==> config.mk <==
export PLATFORM = asap7
export DESIGN_NAME = sdram_port_arbiter_flat
export DESIGN_NICKNAME = d
export VERILOG_FILES = /design/src/rtl/sdram_port_arbiter_if.sv /design/src/rtl/sdram_port_arbiter.sv /design/src/flat_wrapper.sv
export SDC_FILE = /design/constraint.sdc
export NUM_CORES = 1
export LEC_CHECK = 0
export ABC_AREA = 1
export BUFFER_PORTS_ARGS = -buffer_cell BUFx2_ASAP7_75t_R
export CORE_MARGIN = 1
export CORE_UTILIZATION = 35
export CORNER = BC
export DETAILED_ROUTE_END_ITERATION = 6
export GPL_TIMING_DRIVEN = 0
export PLACE_DENSITY = 0.85
export SLEW_MARGIN = 20
export SYNTH_ARGS = -nofsm -noshare
export SYNTH_HDL_FRONTEND = slang
export SYNTH_SLANG_ARGS = --single-unit
==> constraint.sdc <==
# times in ps, capacitances in fF
create_clock -name i_clk -period 309 [get_ports i_clk]
set_input_delay 61.8 -clock i_clk [delete_from_list [all_inputs] [get_ports i_clk]]
set_output_delay 61.8 -clock i_clk [all_outputs]
set_load 1 [all_outputs]
==> src/rtl/sdram_port_arbiter_if.sv <==
`default_nettype none
// ============================================================================
// Module   : sdram_port_arbiter_if
// Purpose  : Bundles the requester-side and controller-side buses of the
//            SDRAM port arbiter. The "slave" modport is the arbiter's view;
//            the "master" modport is the surrounding environment (requesters
//            plus SDRAM controller wrapper).
// Revision : 1.0 - initial release
// ============================================================================
interface sdram_port_arbiter_if #(
  parameter int N_REQ  = 4,
  parameter int ADDR_W = 23,
  parameter int DATA_W = 32
);
  // Requester side
  logic [N_REQ-1:0]             req_read;
  logic [N_REQ-1:0]             req_write;
  logic [N_REQ-1:0][ADDR_W-1:0] req_addr;
  logic [N_REQ-1:0][DATA_W-1:0] req_writedata;
  logic [DATA_W-1:0]            req_readdata;
  logic [N_REQ-1:0]             req_finished;

  // Controller side
  logic                         sdram_read;
  logic                         sdram_write;
  logic [ADDR_W-1:0]            sdram_addr;
  logic [DATA_W-1:0]            sdram_writedata;
  logic [DATA_W-1:0]            sdram_readdata;
  logic                         sdram_finished;

  // Status
  logic [N_REQ-1:0]             arb_grant;
  logic                         arb_timeout;

  modport slave (
    input  req_read, req_write, req_addr, req_writedata,
    input  sdram_readdata, sdram_finished,
    output req_readdata, req_finished,
    output sdram_read, sdram_write, sdram_addr, sdram_writedata,
    output arb_grant, arb_timeout
  );

  modport master (
    output req_read, req_write, req_addr, req_writedata,
    output sdram_readdata, sdram_finished,
    input  req_readdata, req_finished,
    input  sdram_read, sdram_write, sdram_addr, sdram_writedata,
    input  arb_grant, arb_timeout
  );
endinterface
`default_nettype wire

==> src/rtl/sdram_port_arbiter.sv <==
`default_nettype none
// ============================================================================
// Module   : sdram_port_arbiter
// Purpose  : Round-robin arbiter sharing one SDRAM controller port between
//            N_REQ requesters. A grant is held until the controller reports
//            finished or the granted requester withdraws its request.
//            Optional watchdog enabled by defining SDRAM_ARB_TIMEOUT_EN.
// Revision : 1.0 - initial release
// ============================================================================
module sdram_port_arbiter #(
  parameter int N_REQ   = 4,
  parameter int ADDR_W  = 23,
  parameter int DATA_W  = 32,
  parameter int TIMEOUT = 1024
) (
  input  logic                 i_clk,
  input  logic                 i_rst_n,
  sdram_port_arbiter_if.slave  bus
);

  localparam int PTR_W = $clog2(N_REQ);

  localparam logic [0:0] ST_IDLE = 1'b0;
  localparam logic [0:0] ST_BUSY = 1'b1;

  // Reject configurations the pointer arithmetic is not sized for
  generate
    if (N_REQ < 2 || N_REQ > 8 || TIMEOUT < 2) begin : g_bad_params
      $error("sdram_port_arbiter: N_REQ must be 2..8 and TIMEOUT >= 2");
    end
  endgenerate

  logic [0:0]       state_q,  state_d;
  logic [PTR_W-1:0] rr_ptr_q, rr_ptr_d;
  logic [PTR_W-1:0] gidx_q,   gidx_d;
  logic [N_REQ-1:0] grant_q,  grant_d;

  logic [N_REQ-1:0] active;
  logic             pick_found;
  logic [PTR_W-1:0] pick_idx;
  logic [PTR_W:0]   cand;
  logic             busy;
  logic             g_read;
  logic             g_write;
  logic             g_active;
  logic [PTR_W-1:0] g_next;
  logic             tmo_hit;

  assign active   = bus.req_read | bus.req_write;
  assign busy     = (state_q == ST_BUSY);
  assign g_read   = bus.req_read[gidx_q];
  assign g_write  = bus.req_write[gidx_q];
  assign g_active = g_read | g_write;
  assign g_next   = (gidx_q == PTR_W'(N_REQ - 1)) ? '0 : gidx_q + 1'b1;

  // Find the first active requester starting at rr_ptr, wrapping mod N_REQ
  always_comb begin
    pick_found = 1'b0;
    pick_idx   = '0;
    cand       = '0;
    for (int k = 0; k < N_REQ; k++) begin
      cand = {1'b0, rr_ptr_q} + (PTR_W + 1)'(k);
      if (cand >= (PTR_W + 1)'(N_REQ)) begin
        cand = cand - (PTR_W + 1)'(N_REQ);
      end
      if (!pick_found && active[cand[PTR_W-1:0]]) begin
        pick_found = 1'b1;
        pick_idx   = cand[PTR_W-1:0];
      end
    end
  end

`ifdef SDRAM_ARB_TIMEOUT_EN
  localparam int WDOG_W = $clog2(TIMEOUT + 1);

  logic [WDOG_W-1:0] wdog_q, wdog_d;
  logic              arb_timeout_q, arb_timeout_d;

  // Watchdog: fires on the last allowed BUSY cycle unless that cycle already ends the grant
  assign tmo_hit = busy && (wdog_q == WDOG_W'(TIMEOUT - 1))
                   && !bus.sdram_finished && g_active;

  // Count BUSY cycles; restart from zero on every new grant
  always_comb begin
    wdog_d        = '0;
    arb_timeout_d = tmo_hit;
    if (busy && !tmo_hit) begin
      wdog_d = wdog_q + 1'b1;
    end
  end

  // Watchdog registers
  always_ff @(posedge i_clk) begin
    if (!i_rst_n) begin
      wdog_q        <= '0;
      arb_timeout_q <= 1'b0;
    end else begin
      wdog_q        <= wdog_d;
      arb_timeout_q <= arb_timeout_d;
    end
  end

  assign bus.arb_timeout = arb_timeout_q;
`else
  assign tmo_hit         = 1'b0;
  assign bus.arb_timeout = 1'b0;
`endif

  // Grant selection in IDLE; release on finished, withdrawal or watchdog in BUSY
  always_comb begin
    state_d  = state_q;
    rr_ptr_d = rr_ptr_q;
    gidx_d   = gidx_q;
    grant_d  = grant_q;
    case (state_q)
      ST_IDLE: begin
        if (pick_found) begin
          state_d = ST_BUSY;
          gidx_d  = pick_idx;
          grant_d = N_REQ'(1) << pick_idx;
        end
      end
      ST_BUSY: begin
        if (bus.sdram_finished || !g_active || tmo_hit) begin
          state_d  = ST_IDLE;
          grant_d  = '0;
          rr_ptr_d = g_next;
        end
      end
      default: begin
        state_d = ST_IDLE;
        grant_d = '0;
      end
    endcase
  end

  // Arbiter state registers
  always_ff @(posedge i_clk) begin
    if (!i_rst_n) begin
      state_q  <= ST_IDLE;
      rr_ptr_q <= '0;
      gidx_q   <= '0;
      grant_q  <= '0;
    end else begin
      state_q  <= state_d;
      rr_ptr_q <= rr_ptr_d;
      gidx_q   <= gidx_d;
      grant_q  <= grant_d;
    end
  end

  // Pass the granted requester's command through; read wins over write
  assign bus.sdram_read      = busy & g_read;
  assign bus.sdram_write     = busy & g_write & ~g_read;
  assign bus.sdram_addr      = busy ? bus.req_addr[gidx_q]      : '0;
  assign bus.sdram_writedata = busy ? bus.req_writedata[gidx_q] : '0;

  assign bus.req_finished    = (busy && bus.sdram_finished) ? grant_q : '0;
  assign bus.req_readdata    = bus.sdram_readdata;
  assign bus.arb_grant       = grant_q;

endmodule
`default_nettype wire

==> src/flat_wrapper.sv <==
// flat-port wrapper written by rule: the top's interface ports become plain ports
module sdram_port_arbiter_flat 
#(
  parameter int N_REQ   = 4,
  parameter int ADDR_W  = 23,
  parameter int DATA_W  = 32,
  parameter int TIMEOUT = 1024
)
  (i_clk, i_rst_n, bus_req_read, bus_req_write, bus_req_addr, bus_req_writedata, bus_sdram_readdata, bus_sdram_finished, bus_req_readdata, bus_req_finished, bus_sdram_read, bus_sdram_write, bus_sdram_addr, bus_sdram_writedata, bus_arb_grant, bus_arb_timeout);
  sdram_port_arbiter_if #(.N_REQ(N_REQ), .ADDR_W(ADDR_W), .DATA_W(DATA_W)) bus_i ();
  input  logic i_clk;
  input  logic i_rst_n;
  input wire logic [$bits(bus_i.req_read)-1:0] bus_req_read;
  input wire logic [$bits(bus_i.req_write)-1:0] bus_req_write;
  input wire logic [$bits(bus_i.req_addr)-1:0] bus_req_addr;
  input wire logic [$bits(bus_i.req_writedata)-1:0] bus_req_writedata;
  input wire logic [$bits(bus_i.sdram_readdata)-1:0] bus_sdram_readdata;
  input wire logic [$bits(bus_i.sdram_finished)-1:0] bus_sdram_finished;
  output wire logic [$bits(bus_i.req_readdata)-1:0] bus_req_readdata;
  output wire logic [$bits(bus_i.req_finished)-1:0] bus_req_finished;
  output wire logic [$bits(bus_i.sdram_read)-1:0] bus_sdram_read;
  output wire logic [$bits(bus_i.sdram_write)-1:0] bus_sdram_write;
  output wire logic [$bits(bus_i.sdram_addr)-1:0] bus_sdram_addr;
  output wire logic [$bits(bus_i.sdram_writedata)-1:0] bus_sdram_writedata;
  output wire logic [$bits(bus_i.arb_grant)-1:0] bus_arb_grant;
  output wire logic [$bits(bus_i.arb_timeout)-1:0] bus_arb_timeout;
  assign bus_i.req_read = bus_req_read;
  assign bus_i.req_write = bus_req_write;
  assign bus_i.req_addr = bus_req_addr;
  assign bus_i.req_writedata = bus_req_writedata;
  assign bus_i.sdram_readdata = bus_sdram_readdata;
  assign bus_i.sdram_finished = bus_sdram_finished;
  assign bus_req_readdata = bus_i.req_readdata;
  assign bus_req_finished = bus_i.req_finished;
  assign bus_sdram_read = bus_i.sdram_read;
  assign bus_sdram_write = bus_i.sdram_write;
  assign bus_sdram_addr = bus_i.sdram_addr;
  assign bus_sdram_writedata = bus_i.sdram_writedata;
  assign bus_arb_grant = bus_i.arb_grant;
  assign bus_arb_timeout = bus_i.arb_timeout;
  sdram_port_arbiter #(.N_REQ(N_REQ), .ADDR_W(ADDR_W), .DATA_W(DATA_W), .TIMEOUT(TIMEOUT)) u_core (.i_clk(i_clk), .i_rst_n(i_rst_n), .bus(bus_i));
endmodule
---- Word level (Yosys, flattened, before mapping) ----
Cells that the tools add are included.
operators by class
  shift operators ......................... 1
  muxes and demuxes ....................... 38
  eq/ne operators ......................... 3
  order comparisons ....................... 9
  $add $sub $neg .......................... 8
  bitwise gates (word level) .............. 7
  reductions and logical operators ........ 12
operators by type and width
  operator               count
  $bmux W32 S2           1
  $mux W32               2
  $bmux W23 S2           1
  $mux W23               2
  $mux W2                9
  $lt A2 B3 Y1 const B   5
  $bmux W1 S2            6
  $mux W1                12
  $mux W4                3
  $ge A3 B3 Y1 const B   3
  $pmux W4 S2            1
  $sub A2 B1 Y2 const B  4
  $add A2 B2 Y3 const B  2
  $reduce_and A2 Y1      3
  $logic_and A1 B1 Y1    4
  $logic_not A1 Y1       4
  $or A4 B4 Y4           1
  $shl A1 B2 Y4 const A  1
  $add A2 B1 Y3 const B  1
  $and A1 B1 Y1          3
  $ge A2 B3 Y1 const B   1
  $add A2 B1 Y2 const B  1
  $eq A2 B2 Y1 const B   1
  $ne A2 B1 Y1 const B   1
  5 further kinds        6
word-level totals
  register bits after elaboration ......... 9
  input port bits ......................... 263
  output and inout port bits .............. 98
  logic and storage cells ................. 82

---- Logic depth before layout (Yosys ltp) ----
Gate-level depths: netlist of run 1.
  depth in word-level cells ............... 17
  mapped depth ............................ 12
  depth with buffers taken out ............ 10

---- Worst setup path after synthesis of run 1 ----
OpenSTA, ideal clock, no wires.
  kind .................................... reg-to-output
  start ................................... register u_core.gidx_q[1]
  end ..................................... output port bus_sdram_addr[0]
  arrival time ............................ 156.3 ps
  slack ................................... 90.9 ps
  data required time ...................... 247.2 ps
  buffers on the path ..................... 2
  stages on the path, launching flop included .. 7
  cell sequence ........................... DFFHQNx1 INVx1 BUFx2 BUFx2 OA21x2 OA21x2 OA21x2
on the way
  word-level cells in the longest chain between the ends .. 3
ends and longest elaborated chain
  what                            RTL line                   RTL
  from (decl)                     sdram_port_arbiter.sv:35   logic [PTR_W-1:0] gidx_q, gidx_d;
  from (signal assigned)          sdram_port_arbiter.sv:147  gidx_q <= gidx_d;
  $bmux W23 S2                    sdram_port_arbiter.sv:155  assign bus.sdram_addr = busy ? bus.req_addr[gidx_q] : '0;
  $mux W23 (not written as such)  sdram_port_arbiter.sv:155
  $mux W23                        sdram_port_arbiter.sv:155
  to (decl)                       flat_wrapper.sv:23         output wire logic [$bits(bus_i.sdram_addr)-1:0] bus_sdram_addr;
No other way between the ends. The select of a mux whose other input is x is not followed.

---- Worst setup path after layout of run 1 ----
  start ................................... register u_core.gidx_q[1]
  end ..................................... output port bus_sdram_addr[12]
Same word-level chain as after synthesis.

==> results of run 1 <==
[sequential cells by signal (all words and copies together), names as in the netlist]
name                  count
u_core.bus.arb_grant      4
u_core.busy               1
u_core.gidx_q             2
u_core.rr_ptr_q           2
[metal layers]
layer / track usage [%] / vias up
M7: 0 / -
M6: 0 / 0
M5: 6.40 / 0
M4: 5.90 / 206
M3: 22.0 / 633
M2: 26.4 / 2901
M1: - / 2328
[final timing paths]
check                                       start                                   end  slack (ps)  cells after the start
max                 u_core.gidx_q[1]$_SDFFE_PN0P_                    bus_sdram_addr[12]          12                      7
min reg2reg  u_core.bus.arb_grant[2]$_SDFFE_PN0P_  u_core.bus.arb_grant[2]$_SDFFE_PN0P_          53                      3
min                                       i_rst_n       u_core.rr_ptr_q[1]$_SDFFE_PN0P_          43                      2
max reg2reg       u_core.rr_ptr_q[0]$_SDFFE_PN0P_  u_core.bus.arb_grant[0]$_SDFFE_PN0P_          95                     11
[cell usage after synthesis]
library cell	number
XOR2x2_ASAP7_75t_R	1
XNOR2x2_ASAP7_75t_R	1
OA211x2_ASAP7_75t_R	1
NAND2x2_ASAP7_75t_R	5
INVx3_ASAP7_75t_R	1
AND4x1_ASAP7_75t_R	1
INVx1_ASAP7_75t_R	14
AND2x2_ASAP7_75t_R	1
TIELOx1_ASAP7_75t_R	1
DFFHQNx1_ASAP7_75t_R	9
BUFx12f_ASAP7_75t_R	1
BUFx2_ASAP7_75t_R	77
AO21x1_ASAP7_75t_R	2
NAND3x1_ASAP7_75t_R	5
OR2x2_ASAP7_75t_R	1
OAI21x1_ASAP7_75t_R	14
NOR2x1_ASAP7_75t_R	5
AOI21x1_ASAP7_75t_R	14
AND3x1_ASAP7_75t_R	5
INVx2_ASAP7_75t_R	3
NOR2x2_ASAP7_75t_R	5
BUFx6f_ASAP7_75t_R	1
AOI211x1_ASAP7_75t_R	2
NAND2x1_ASAP7_75t_R	27
AND2x4_ASAP7_75t_R	1
OA21x2_ASAP7_75t_R	281
[final cells by class]
cell class,count,area (µm²)
Fill cell,823,60.9
Multi-Input combinational cell,372,38.8
Timing Repair Buffer,327,23.8
Buffer,79,6.02
Sequential cell,9,2.62
Tap cell,86,2.51
Inverter,18,0.860
Clock buffer,4,0.379
Tie cell,1,0.0437
[report_power, final]
part	leakage (nW)	total, mW	switching, mW	internal (mW)
clock	0.272	0.0435	0.0163	0.0272
combinational	48.7	0.759	0.328	0.432
sequential	1.46	0.0608	0.00520	0.0555
[worst max-delay path: cells and delay by family (launching register included)]
kind / cells / cell delay [ps]
DFF: 1 / 50
AOI/OAI and AO/OA: 3 / 50
buffers and inverters: 4 / 94
[kinds of logic after synthesis]
kind of cell | Yosys count
AO/OA/AOI/OAI | 314
XOR/XNOR | 2
buffers and inverters | 97
flip-flops | 9
other | 1
AND/OR/NAND/NOR | 56
[metrics by stage]
step | power, mW | hold WS, ps | util (%)
floorplan | 0.629 | 51.2 | -
global placement | 0.817 | 51.3 | 54.9
detailed placement | 0.821 | 52.1 | 54.9
CTS | 0.864 | 42.4 | 55.2
global route | 0.895 | 42.8 | 55.2
finish | 0.864 | 42.8 | 55.2
==> impl_metrics.prom, run 1 <==
# TYPE chip_impl_metric gauge
chip_impl_metric{name="worstPathArrival",unit="ps"} 236
chip_impl_metric{name="yosys.area_share.xor_xnor",unit="%"} 0.663
chip_impl_metric{name="dp_hpwl",unit="mm"} 1.72
chip_impl_metric{name="detailed_place.area",unit="µm²"} 74.7
chip_impl_metric{name="length_of_the_first_detailed_routing_pass_in_iterations",unit=""} 4
chip_impl_metric{name="cts.clk_slew.worst_paths",unit="ps"} 11
chip_impl_metric{name="floorplan.initialDensity",unit="%"} 35.6
chip_impl_metric{name="avgSynthCellArea",unit="µm²"} 0.101
chip_impl_metric{name="finalCritPeriodShare",unit="%"} 96.2
chip_impl_metric{name="complex_gate_fraction_of_the_synthesized_area",unit="%"} 67.4
chip_impl_metric{name="io_buffers",unit=""} 327
chip_impl_metric{name="synthDominantCellAreaShare",unit="%"} 59.3
chip_impl_info{name="worstHoldPathType",value="in2reg"} 1
chip_impl_metric{name="tmin_final",unit="ps"} 297
chip_impl_metric{name="wire_per_inst",unit="µm"} 2.25
chip_impl_metric{name="grt.total_usage",unit="%"} 12.3
chip_impl_metric{name="highest_ir_drop_seen_on_vdd",unit="mV"} 2.91
chip_impl_metric{name="fp.dieH",unit="µm"} 13.8
chip_impl_metric{name="layout.nets",unit=""} 1074
chip_impl_metric{name="core_area",unit="µm²"} 136
chip_impl_metric{name="grt_overflow_total",unit=""} 0
chip_impl_metric{name="maxSlewViolCount",unit=""} 0
chip_impl_metric{name="synth.yosys.seq_area_share",unit="%"} 5.42
chip_impl_metric{name="post_cts_resize_count",unit=""} 0
chip_impl_info{name="start_kind",value="flop"} 1
chip_impl_metric{name="yosys_warnings",unit=""} 1
chip_impl_metric{name="timing.final.setup_violations",unit=""} 0
chip_impl_metric{name="avgViaCountPerCell",unit=""} 6.77
chip_impl_metric{name="cts-buffers-inserted",unit=""} 3
chip_impl_metric{name="final_antenna_net_count",unit=""} 0
chip_impl_metric{name="final_layout_size_suffix_gt1_share",unit="%"} 87.8
chip_impl_metric{name="achievable-frequency",unit="MHz"} 3360
chip_impl_metric{name="setup_ws",unit="ps"} 11.6
chip_impl_info{name="synthDominantAreaCellType",value="OA21x2_ASAP7_75t_R"} 1
chip_impl_metric{name="wl_m3",unit="µm"} 831
chip_impl_metric{name="drt_iter0_drc",unit=""} 88
chip_impl_metric{name="diodes",unit=""} 0
chip_impl_info{name="highest_metal_layer_used_by_the_detailed_router",value="M5"} 1
chip_impl_info{name="root_buffer",value="BUFx4_ASAP7_75t_R"} 1
chip_impl_metric{name="totalNegativeSetupSlack",unit="ps"} 0
chip_impl_metric{name="critical-path-max-stage-delay",unit="ps"} 50
chip_impl_info{name="path_class",value="reg2out"} 1
chip_impl_metric{name="cts_sinks",unit=""} 9
chip_impl_metric{name="route.layer.m2.wl",unit="µm"} 669
chip_impl_metric{name="synth.distinct_cells",unit=""} 26
chip_impl_metric{name="globalplace.congestion",unit=""} 0.610
chip_impl_metric{name="grt_pass1_vias",unit=""} 5930
chip_impl_info{name="run_status",value="completed"} 1
chip_impl_metric{name="stdcell_count",unit=""} 896
chip_impl_info{name="most-common-layout-cells",value="405 x BUFx2_ASAP7_75t_R, 281 x OA21x2_ASAP7_75t_R, 27 x NAND2x1_ASAP7_75t_R"} 1
chip_impl_metric{name="fin_skew",unit="ps"} 0.960
chip_impl_metric{name="syn_inst",unit=""} 479
chip_impl_info{name="most_frequent_standard_cell_in_the_layout_excluding_fill_and_tap_cells",value="BUFx2_ASAP7_75t_R"} 1
chip_impl_metric{name="maximum_number_of_pins_on_one_net_before_global_route_repair",unit=""} 11
chip_impl_metric{name="leakage",unit="nW"} 50.4
chip_impl_metric{name="io_pins",unit=""} 361
chip_impl_metric{name="cts_hold_buffers",unit=""} 0
chip_impl_metric{name="worstPathRequired",unit="ps"} 247
chip_impl_metric{name="die-area",unit="µm²"} 189
chip_impl_metric{name="post_synthesis_sequential_element_count",unit=""} 9
chip_impl_metric{name="syn_nets",unit=""} 742
chip_impl_metric{name="grt_first_pass_wirelength",unit="mm"} 3.00
chip_impl_metric{name="clock_tree.htree_level_count",unit=""} 1
chip_impl_info{name="end_kind",value="output port"} 1
chip_impl_info{name="grt_setup_unrepaired",value="false"} 1
chip_impl_metric{name="area.growth.synth_to_final",unit="%"} 55.2
chip_impl_metric{name="synth_fa_ha_area_share",unit="%"} 0
chip_impl_info{name="crit_path_cell_trace",value="INVx1 > BUFx2 > BUFx2 > OA21x2 > OA21x2 > OA21x2 > BUFx2"} 1
chip_impl_metric{name="post_cts_setup_buffer_count",unit=""} 0
chip_impl_metric{name="dp_slack",unit="ps"} 49.6
chip_impl_metric{name="routed-wl-m4",unit="µm"} 322
chip_impl_metric{name="max_capacitance_violation_count",unit=""} 0
chip_impl_metric{name="post_route_standard_cell_area_excluding_fillers",unit="µm²"} 75.1
chip_impl_metric{name="syn_area",unit="µm²"} 48.4
chip_impl_metric{name="power_per_cell_area",unit="mW/mm²"} 11500
chip_impl_metric{name="vias",unit=""} 6068
chip_impl_metric{name="relSlewSlack",unit="%"} 85.5
chip_impl_info{name="dominant_combinational_cell_family_by_area_after_synthesis",value="compound AO/OA/AOI/OAI gates"} 1
chip_impl_metric{name="detail_route.wirelength",unit="mm"} 2.01
chip_impl_metric{name="die-width",unit="µm"} 13.8
chip_impl_metric{name="synth_simple_gate_area_share",unit="%"} 12.2
chip_impl_metric{name="worst_max_slew_pin_slew",unit="ps"} 46.5
chip_impl_info{name="biggest_area_contributors_in_the_synthesized_netlist",value="OA21x2_ASAP7_75t_R 59%, BUFx2_ASAP7_75t_R 12%, DFFHQNx1_ASAP7_75t_R 5.4%, NAND2x1_ASAP7_75t_R 4.9%, AOI21x1_ASAP7_75t_R 3.4%"} 1
chip_impl_metric{name="row_count",unit=""} 43
chip_impl_info{name="tritoncts",value="done"} 1
chip_impl_metric{name="drt_drc_violations_left",unit=""} 0
chip_impl_metric{name="clock_path_buffers",unit=""} 2
chip_impl_metric{name="critical_path_fanout_max",unit=""} 10
chip_impl_metric{name="clock_latency",unit="ps"} 35
chip_impl_metric{name="place.detailed.instances",unit=""} 892
chip_impl_metric{name="timing.final.hold_violations",unit=""} 0
chip_impl_info{name="crit_path_top_delay_cell",value="DFFHQNx1_ASAP7_75t_R"} 1
No activity file was read; power rests on OpenSTA's default activity.
==> inputs of run 2 (changes only) <==
- SETUP_SLACK_MARGIN: default -> 15.0
==> impl_metrics.prom, run 2 (same netlist as run 1, synthesis figures left out) <==
# TYPE chip_impl_metric gauge
chip_impl_info{name="run_status",value="completed"} 1
chip_impl_metric{name="wire_per_inst",unit="µm"} 2.25
chip_impl_info{name="end_kind",value="output port"} 1
chip_impl_metric{name="fillCellCount",unit=""} 820
chip_impl_metric{name="critical-path-max-stage-delay",unit="ps"} 51
chip_impl_metric{name="leakage",unit="nW"} 50.6
chip_impl_metric{name="cts_sinks",unit=""} 9
chip_impl_metric{name="power_frac_comb",unit="%"} 87.9
chip_impl_metric{name="worst_max_slew_pin_slew",unit="ps"} 46.6
chip_impl_info{name="cp_top_family",value="buffers and inverters"} 1
chip_impl_metric{name="io_pins",unit=""} 361
chip_impl_info{name="worstHoldPathType",value="in2reg"} 1
chip_impl_metric{name="dp_slack",unit="ps"} 49.6
chip_impl_metric{name="fin_skew",unit="ps"} 0.893
chip_impl_metric{name="achievable-frequency",unit="MHz"} 3460
chip_impl_metric{name="intPower",unit="mW"} 0.516
chip_impl_metric{name="detailed_place.area",unit="µm²"} 74.7
chip_impl_metric{name="avgViaCountPerCell",unit=""} 6.82
chip_impl_metric{name="die-area",unit="µm²"} 189
chip_impl_metric{name="critical_path_fanout_max",unit=""} 10
chip_impl_metric{name="final_layout_size_suffix_gt1_share",unit="%"} 87.9
chip_impl_metric{name="timing.final.setup_violations",unit=""} 0
chip_impl_metric{name="cts-buffers-inserted",unit=""} 3
chip_impl_metric{name="seqPwrFrac",unit="%"} 7.0
chip_impl_metric{name="core_area",unit="µm²"} 136
chip_impl_metric{name="maxSlewViolCount",unit=""} 0
chip_impl_metric{name="critical_path_buf_inv_count",unit=""} 4
chip_impl_metric{name="setup_ws",unit="ps"} 20.3
chip_impl_metric{name="timing.reg2reg.setup_slack",unit="ps"} 95
chip_impl_metric{name="sw_share",unit="%"} 40.4
chip_impl_metric{name="cts.clk_slew.worst_paths",unit="ps"} 11
chip_impl_metric{name="floorplan.initialDensity",unit="%"} 35.6
chip_impl_info{name="tritoncts",value="done"} 1
chip_impl_metric{name="stdcell_count",unit=""} 896
chip_impl_metric{name="cts_hold_buffers",unit=""} 0
chip_impl_metric{name="clock_tree.htree_level_count",unit=""} 1
chip_impl_metric{name="highest_ir_drop_seen_on_vdd",unit="mV"} 2.94
chip_impl_metric{name="timing.final.hold_violations",unit=""} 0
chip_impl_metric{name="timing.hold.ws",unit="ps"} 42.7
chip_impl_metric{name="area.growth.synth_to_final",unit="%"} 55.4
chip_impl_metric{name="worstPathArrival",unit="ps"} 227
chip_impl_metric{name="detail_route.wirelength",unit="mm"} 2.02
chip_impl_metric{name="max_capacitance_violation_count",unit=""} 0
chip_impl_metric{name="post-layout-total-power",unit="mW"} 0.866
chip_impl_info{name="crit_path_top_delay_cell",value="DFFHQNx2_ASAP7_75t_R"} 1
chip_impl_info{name="crit_path_cell_trace",value="INVx1 > BUFx3 > BUFx2 > OA21x2 > OA21x2 > OA21x2 > BUFx2"} 1
chip_impl_metric{name="clockPowerShare",unit="%"} 5.1
chip_impl_metric{name="die-width",unit="µm"} 13.8
chip_impl_info{name="grt_setup_unrepaired",value="true"} 1
chip_impl_info{name="root_buffer",value="BUFx4_ASAP7_75t_R"} 1
chip_impl_metric{name="tmin_final",unit="ps"} 289
chip_impl_metric{name="finalCritPeriodShare",unit="%"} 93.4
chip_impl_metric{name="grt_overflow_total",unit=""} 0
chip_impl_metric{name="netSwitchingPower",unit="mW"} 0.350
chip_impl_metric{name="place.detailed.instances",unit=""} 892
chip_impl_metric{name="grt.total_usage",unit="%"} 12.3
chip_impl_info{name="most-common-layout-cells",value="400 x BUFx2_ASAP7_75t_R, 281 x OA21x2_ASAP7_75t_R, 27 x NAND2x1_ASAP7_75t_R"} 1
chip_impl_metric{name="grt_first_pass_wirelength",unit="mm"} 3.00
chip_impl_metric{name="vias",unit=""} 6108
chip_impl_metric{name="dp_hpwl",unit="mm"} 1.72
chip_impl_metric{name="final_antenna_net_count",unit=""} 0
chip_impl_metric{name="clock_path_buffers",unit=""} 2
chip_impl_metric{name="drt_drc_violations_left",unit=""} 0
chip_impl_info{name="most_frequent_standard_cell_in_the_layout_excluding_fill_and_tap_cells",value="BUFx2_ASAP7_75t_R"} 1
chip_impl_metric{name="totalNegativeSetupSlack",unit="ps"} 0
chip_impl_metric{name="fp.dieH",unit="µm"} 13.8
chip_impl_metric{name="length_of_the_first_detailed_routing_pass_in_iterations",unit=""} 4
chip_impl_info{name="path_class",value="reg2out"} 1
chip_impl_metric{name="clock_latency",unit="ps"} 35
chip_impl_metric{name="post_route_standard_cell_area_excluding_fillers",unit="µm²"} 75.2
chip_impl_info{name="path_common_cell",value="OA21x2_ASAP7_75t_R"} 1
chip_impl_metric{name="row_count",unit=""} 43
chip_impl_metric{name="layout.nets",unit=""} 1074
chip_impl_metric{name="worstPathRequired",unit="ps"} 247
chip_impl_metric{name="globalplace.congestion",unit=""} 0.610
chip_impl_metric{name="io_buffers",unit=""} 327
chip_impl_metric{name="largest_register_ffs",unit=""} 4
chip_impl_metric{name="diodes",unit=""} 0
chip_impl_info{name="start_kind",value="flop"} 1
chip_impl_metric{name="grt_pass1_vias",unit=""} 5927
chip_impl_metric{name="layout.core_utilization",unit="%"} 55.3
chip_impl_metric{name="drt_iter0_drc",unit=""} 87
chip_impl_metric{name="relSlewSlack",unit="%"} 85.4
chip_impl_metric{name="maximum_number_of_pins_on_one_net_before_global_route_repair",unit=""} 11
chip_impl_metric{name="power_per_cell_area",unit="mW/mm²"} 11500
-- run 2: what timing repair did --
| item | in CTS | in global routing |
|---|---|---|
| setup endpoints to repair | 24 | 44 |
| gates cloned | 0 | 0 |
| setup buffers | 0 | 0 |
| gates resized for setup | 2 | 4 |
-- run 2: layout make-up --
class,count,area [µm²],share of cell area (%)
Timing Repair Buffer,327,23.8,31.7
Clock buffer,4,0.379,0.504
Multi-Input combinational cell,372,38.8,51.6
Tap cell,86,2.51,3.34
Tie cell,1,0.0437,0.0582
Buffer,79,6.09,8.11
Sequential cell,9,2.64,3.51
Inverter,18,0.860,1.14
-- run 2: path summary, 6_finish.rpt --
check,endpoint,cells past startpoint,from
setup / recovery,bus_sdram_addr[2],7,u_core.gidx_q[1]$_SDFFE_PN0P_
hold / removal,u_core.rr_ptr_q[1]$_SDFFE_PN0P_,2,i_rst_n
setup reg to reg,u_core.bus.arb_grant[0]$_SDFFE_PN0P_,11,u_core.rr_ptr_q[0]$_SDFFE_PN0P_
hold reg to reg,u_core.bus.arb_grant[2]$_SDFFE_PN0P_,3,u_core.bus.arb_grant[2]$_SDFFE_PN0P_
-- run 2: power by group through the flow --
| stage | combinational (mW) | sequential (mW) | clock (mW) |
|---|---|---|---|
| global placement | 0.755 | 0.0620 | 0 |
| detailed placement | 0.759 | 0.0620 | 0 |
| CTS | 0.760 | 0.0610 | 0.0434 |
| floorplan | 0.568 | 0.0611 | 0 |
| finish | 0.761 | 0.0611 | 0.0439 |
| global route | 0.791 | 0.0615 | 0.0451 |
-- run 2: layer usage --
metal	routed length, µm	share of wire [%]	vias up	GRT usage [%]
M7	0	0	-	0
M4	325	16	209	5.90
M3	832	41	632	22.0
M6	0	0	0	0
M1	-	-	2328	-
M5	191	9.5	0	6.40
M2	671	33	2939	26.4
==> inputs of run 3 (changes only) <==
- CORE_MARGIN: 1 -> 1.5
==> impl_metrics.prom, run 3 (same netlist as run 1, synthesis figures left out) <==
# TYPE chip_impl_metric gauge
chip_impl_info{name="run_status",value="completed"} 1
chip_impl_metric{name="clockPowerShare",unit="%"} 5.0
chip_impl_metric{name="clock_tree.htree_level_count",unit=""} 1
chip_impl_metric{name="highest_ir_drop_seen_on_vdd",unit="mV"} 3.41
chip_impl_metric{name="vias",unit=""} 6030
chip_impl_metric{name="timing.hold.ws",unit="ps"} 42.5
chip_impl_metric{name="clock_path_buffers",unit=""} 2
chip_impl_metric{name="floorplan.initialDensity",unit="%"} 35.6
chip_impl_metric{name="power_per_cell_area",unit="mW/mm²"} 11500
chip_impl_info{name="end_kind",value="output port"} 1
chip_impl_metric{name="grt_util_m3",unit="%"} 19.7
chip_impl_info{name="most-common-layout-cells",value="399 x BUFx2_ASAP7_75t_R, 281 x OA21x2_ASAP7_75t_R, 27 x NAND2x1_ASAP7_75t_R"} 1
chip_impl_info{name="min-delay-start",value="i_rst_n"} 1
chip_impl_metric{name="drt_iter0_drc",unit=""} 79
chip_impl_metric{name="die-area",unit="µm²"} 218
chip_impl_metric{name="totalNegativeSetupSlack",unit="ps"} 0
chip_impl_metric{name="power_frac_comb",unit="%"} 88.0
chip_impl_metric{name="seqPwrFrac",unit="%"} 7.1
chip_impl_info{name="path_class",value="reg2out"} 1
chip_impl_metric{name="die-width",unit="µm"} 14.8
chip_impl_metric{name="cts_hold_buffers",unit=""} 0
chip_impl_metric{name="timing.final.hold_violations",unit=""} 0
chip_impl_info{name="whs_endpoint",value="u_core.gidx_q[0]$_SDFFE_PN0P_"} 1
chip_impl_metric{name="worst_max_slew_pin_slew",unit="ps"} 49.2
chip_impl_metric{name="hold_depth",unit=""} 2
chip_impl_metric{name="achievable-frequency",unit="MHz"} 3480
chip_impl_metric{name="max_capacitance_violation_count",unit=""} 0
chip_impl_metric{name="timing.final.setup_violations",unit=""} 0
chip_impl_info{name="crit_path_cell_trace",value="INVx1 > BUFx2 > BUFx3 > OA21x2 > OA21x2 > OA21x2 > BUFx2"} 1
chip_impl_metric{name="critical_path_fanout_max",unit=""} 10
chip_impl_metric{name="io_buffers",unit=""} 327
chip_impl_metric{name="critical-path-max-stage-delay",unit="ps"} 50
chip_impl_info{name="tritoncts",value="done"} 1
chip_impl_metric{name="layout.nets",unit=""} 1074
chip_impl_metric{name="detail_route.wirelength",unit="mm"} 2.17
chip_impl_metric{name="row_count",unit=""} 43
chip_impl_metric{name="cts-buffers-inserted",unit=""} 3
chip_impl_metric{name="fp.dieH",unit="µm"} 14.8
chip_impl_metric{name="length_of_the_first_detailed_routing_pass_in_iterations",unit=""} 2
chip_impl_info{name="worstHoldPathType",value="in2reg"} 1
chip_impl_info{name="root_buffer",value="BUFx4_ASAP7_75t_R"} 1
chip_impl_metric{name="area.growth.synth_to_final",unit="%"} 55.5
chip_impl_info{name="most_frequent_standard_cell_in_the_layout_excluding_fill_and_tap_cells",value="BUFx2_ASAP7_75t_R"} 1
chip_impl_metric{name="post_cts_setup_buffer_count",unit=""} 0
chip_impl_metric{name="relSlewSlack",unit="%"} 84.6
chip_impl_metric{name="drt_drc_violations_left",unit=""} 0
chip_impl_metric{name="cts.clk_slew.worst_paths",unit="ps"} 11
chip_impl_metric{name="final_antenna_net_count",unit=""} 0
chip_impl_metric{name="fin_skew",unit="ps"} 1.03
chip_impl_metric{name="worstPathRequired",unit="ps"} 247
chip_impl_metric{name="maximum_number_of_pins_on_one_net_before_global_route_repair",unit=""} 11
chip_impl_metric{name="io_pins",unit=""} 361
chip_impl_metric{name="grt.total_usage",unit="%"} 11.3
chip_impl_metric{name="dp_hpwl",unit="mm"} 1.89
chip_impl_metric{name="ff2ff_path_depth",unit=""} 11
chip_impl_metric{name="maxSlewViolCount",unit=""} 0
chip_impl_metric{name="largest_register_ffs",unit=""} 4
chip_impl_metric{name="intPower",unit="mW"} 0.517
chip_impl_metric{name="fillCellCount",unit=""} 793
chip_impl_metric{name="core_area",unit="µm²"} 136
chip_impl_metric{name="sw_share",unit="%"} 40.2
chip_impl_metric{name="netSwitchingPower",unit="mW"} 0.347
chip_impl_metric{name="diodes",unit=""} 0
chip_impl_metric{name="multi_input_logic_area",unit="µm²"} 38.8
chip_impl_metric{name="grt_pass1_vias",unit=""} 5793
chip_impl_metric{name="cts_sinks",unit=""} 9
chip_impl_info{name="endpoint_of_the_worst_slack_reg_to_reg_timing_path",value="u_core.bus.arb_grant[1]$_SDFFE_PN0P_"} 1
chip_impl_metric{name="timing.reg2reg.setup_slack",unit="ps"} 93
chip_impl_metric{name="grt_use_m2",unit="%"} 23.4
chip_impl_info{name="start_kind",value="flop"} 1
chip_impl_metric{name="use_m4",unit="%"} 5.59
chip_impl_metric{name="leakage",unit="nW"} 50.6
chip_impl_metric{name="final_layout_size_suffix_gt1_share",unit="%"} 87.9
chip_impl_info{name="most_congested_layer_reported_by_global_routing",value="M2"} 1
chip_impl_metric{name="grt_overflow_total",unit=""} 0
chip_impl_metric{name="finalCritPeriodShare",unit="%"} 93.0
chip_impl_info{name="grt_setup_unrepaired",value="true"} 1
chip_impl_metric{name="grt_first_pass_wirelength",unit="mm"} 3.10
chip_impl_metric{name="tmin_final",unit="ps"} 287
chip_impl_metric{name="clock_latency",unit="ps"} 35
chip_impl_metric{name="wire_per_inst",unit="µm"} 2.42
chip_impl_metric{name="worstPathArrival",unit="ps"} 226
chip_impl_metric{name="globalplace.congestion",unit=""} 0.600
chip_impl_metric{name="final-seq-area",unit="µm²"} 2.64
chip_impl_info{name="path_common_cell",value="OA21x2_ASAP7_75t_R"} 1
chip_impl_metric{name="avgViaCountPerCell",unit=""} 6.73
chip_impl_info{name="worstReg2RegStart",value="u_core.rr_ptr_q[0]$_SDFFE_PN0P_"} 1
chip_impl_info{name="crit_path_top_delay_cell",value="DFFHQNx2_ASAP7_75t_R"} 1
==> run 3: worst max path at each step <==
stage | from | endpoint | slack, ps | cells past startpoint
after global placement | u_core.gidx_q[0]$_SDFFE_PN0P_ | bus_sdram_addr[20] | 53 | 7
after CTS | u_core.gidx_q[1]$_SDFFE_PN0P_ | bus_sdram_addr[12] | 17 | 7
after floorplan | u_core.gidx_q[1]$_SDFFE_PN0P_ | bus_sdram_addr[0] | 91 | 6
final | u_core.gidx_q[1]$_SDFFE_PN0P_ | bus_sdram_addr[8] | 22 | 7
after detailed placement | u_core.gidx_q[0]$_SDFFE_PN0P_ | bus_sdram_addr[20] | 51 | 7
after global routing | u_core.gidx_q[1]$_SDFFE_PN0P_ | bus_sdram_addr[12] | 15 | 7
==> run 3: metrics by stage <==
stage / util (%) / instances / cell area [µm²] / worst slack, ps / total power [mW]
6_report: 55.3 / 896 / 75.2 / 21.6 / 0.864
5_1_grt: 55.3 / 896 / 75.2 / 14.8 / 0.898
4_1_cts: 55.2 / 896 / 75.1 / 16.9 / 0.865
3_5_place_dp: 54.9 / 892 / 74.7 / 51.1 / 0.821
3_3_place_gp: 54.9 / 892 / 74.7 / 52.5 / 0.816
2_1_floorplan: - / 479 / 48.4 / 90.9 / 0.629
==> run 3: routing by layer <==
layer	share of wire, %	wire [µm]
M2	33	713
M3	39	837
M4	16	347
M5	12	269
M6	0	0
M7	0	0
==> run 3: critical path, delay by kind of cell (launching register included) <==
| kind | cells | cell delay (ps) |
|---|---|---|
| DFF | 1 | 50 |
| buffers and inverters | 4 | 84 |
| AOI/OAI and AO/OA | 3 | 48 |
==> run 3: timing repair <==
item,CTS,global route
gates cloned,0,0
setup endpoints to repair,8,46
gates resized for setup,1,6
==> run 3: final cells by class <==
type | instances | share of cell area [%]
clock buffers | 4 | 0.504
repair buffers | 327 | 31.7
inverters | 18 | 1.14
flip-flops and latches | 9 | 3.51
well taps | 86 | 3.33
plain buffers | 79 | 8.12
multi-input cells | 372 | 51.6
tie cells | 1 | 0.0582
==> run 3: power groups by stage <==
stage | clock network, mW | registers, mW | logic [mW]
final | 0.0429 | 0.0611 | 0.760
after global routing | 0.0443 | 0.0616 | 0.792
after CTS | 0.0432 | 0.0608 | 0.761
after detailed placement | 0 | 0.0621 | 0.759
after global placement | 0 | 0.0620 | 0.754
after floorplan | 0 | 0.0611 | 0.568
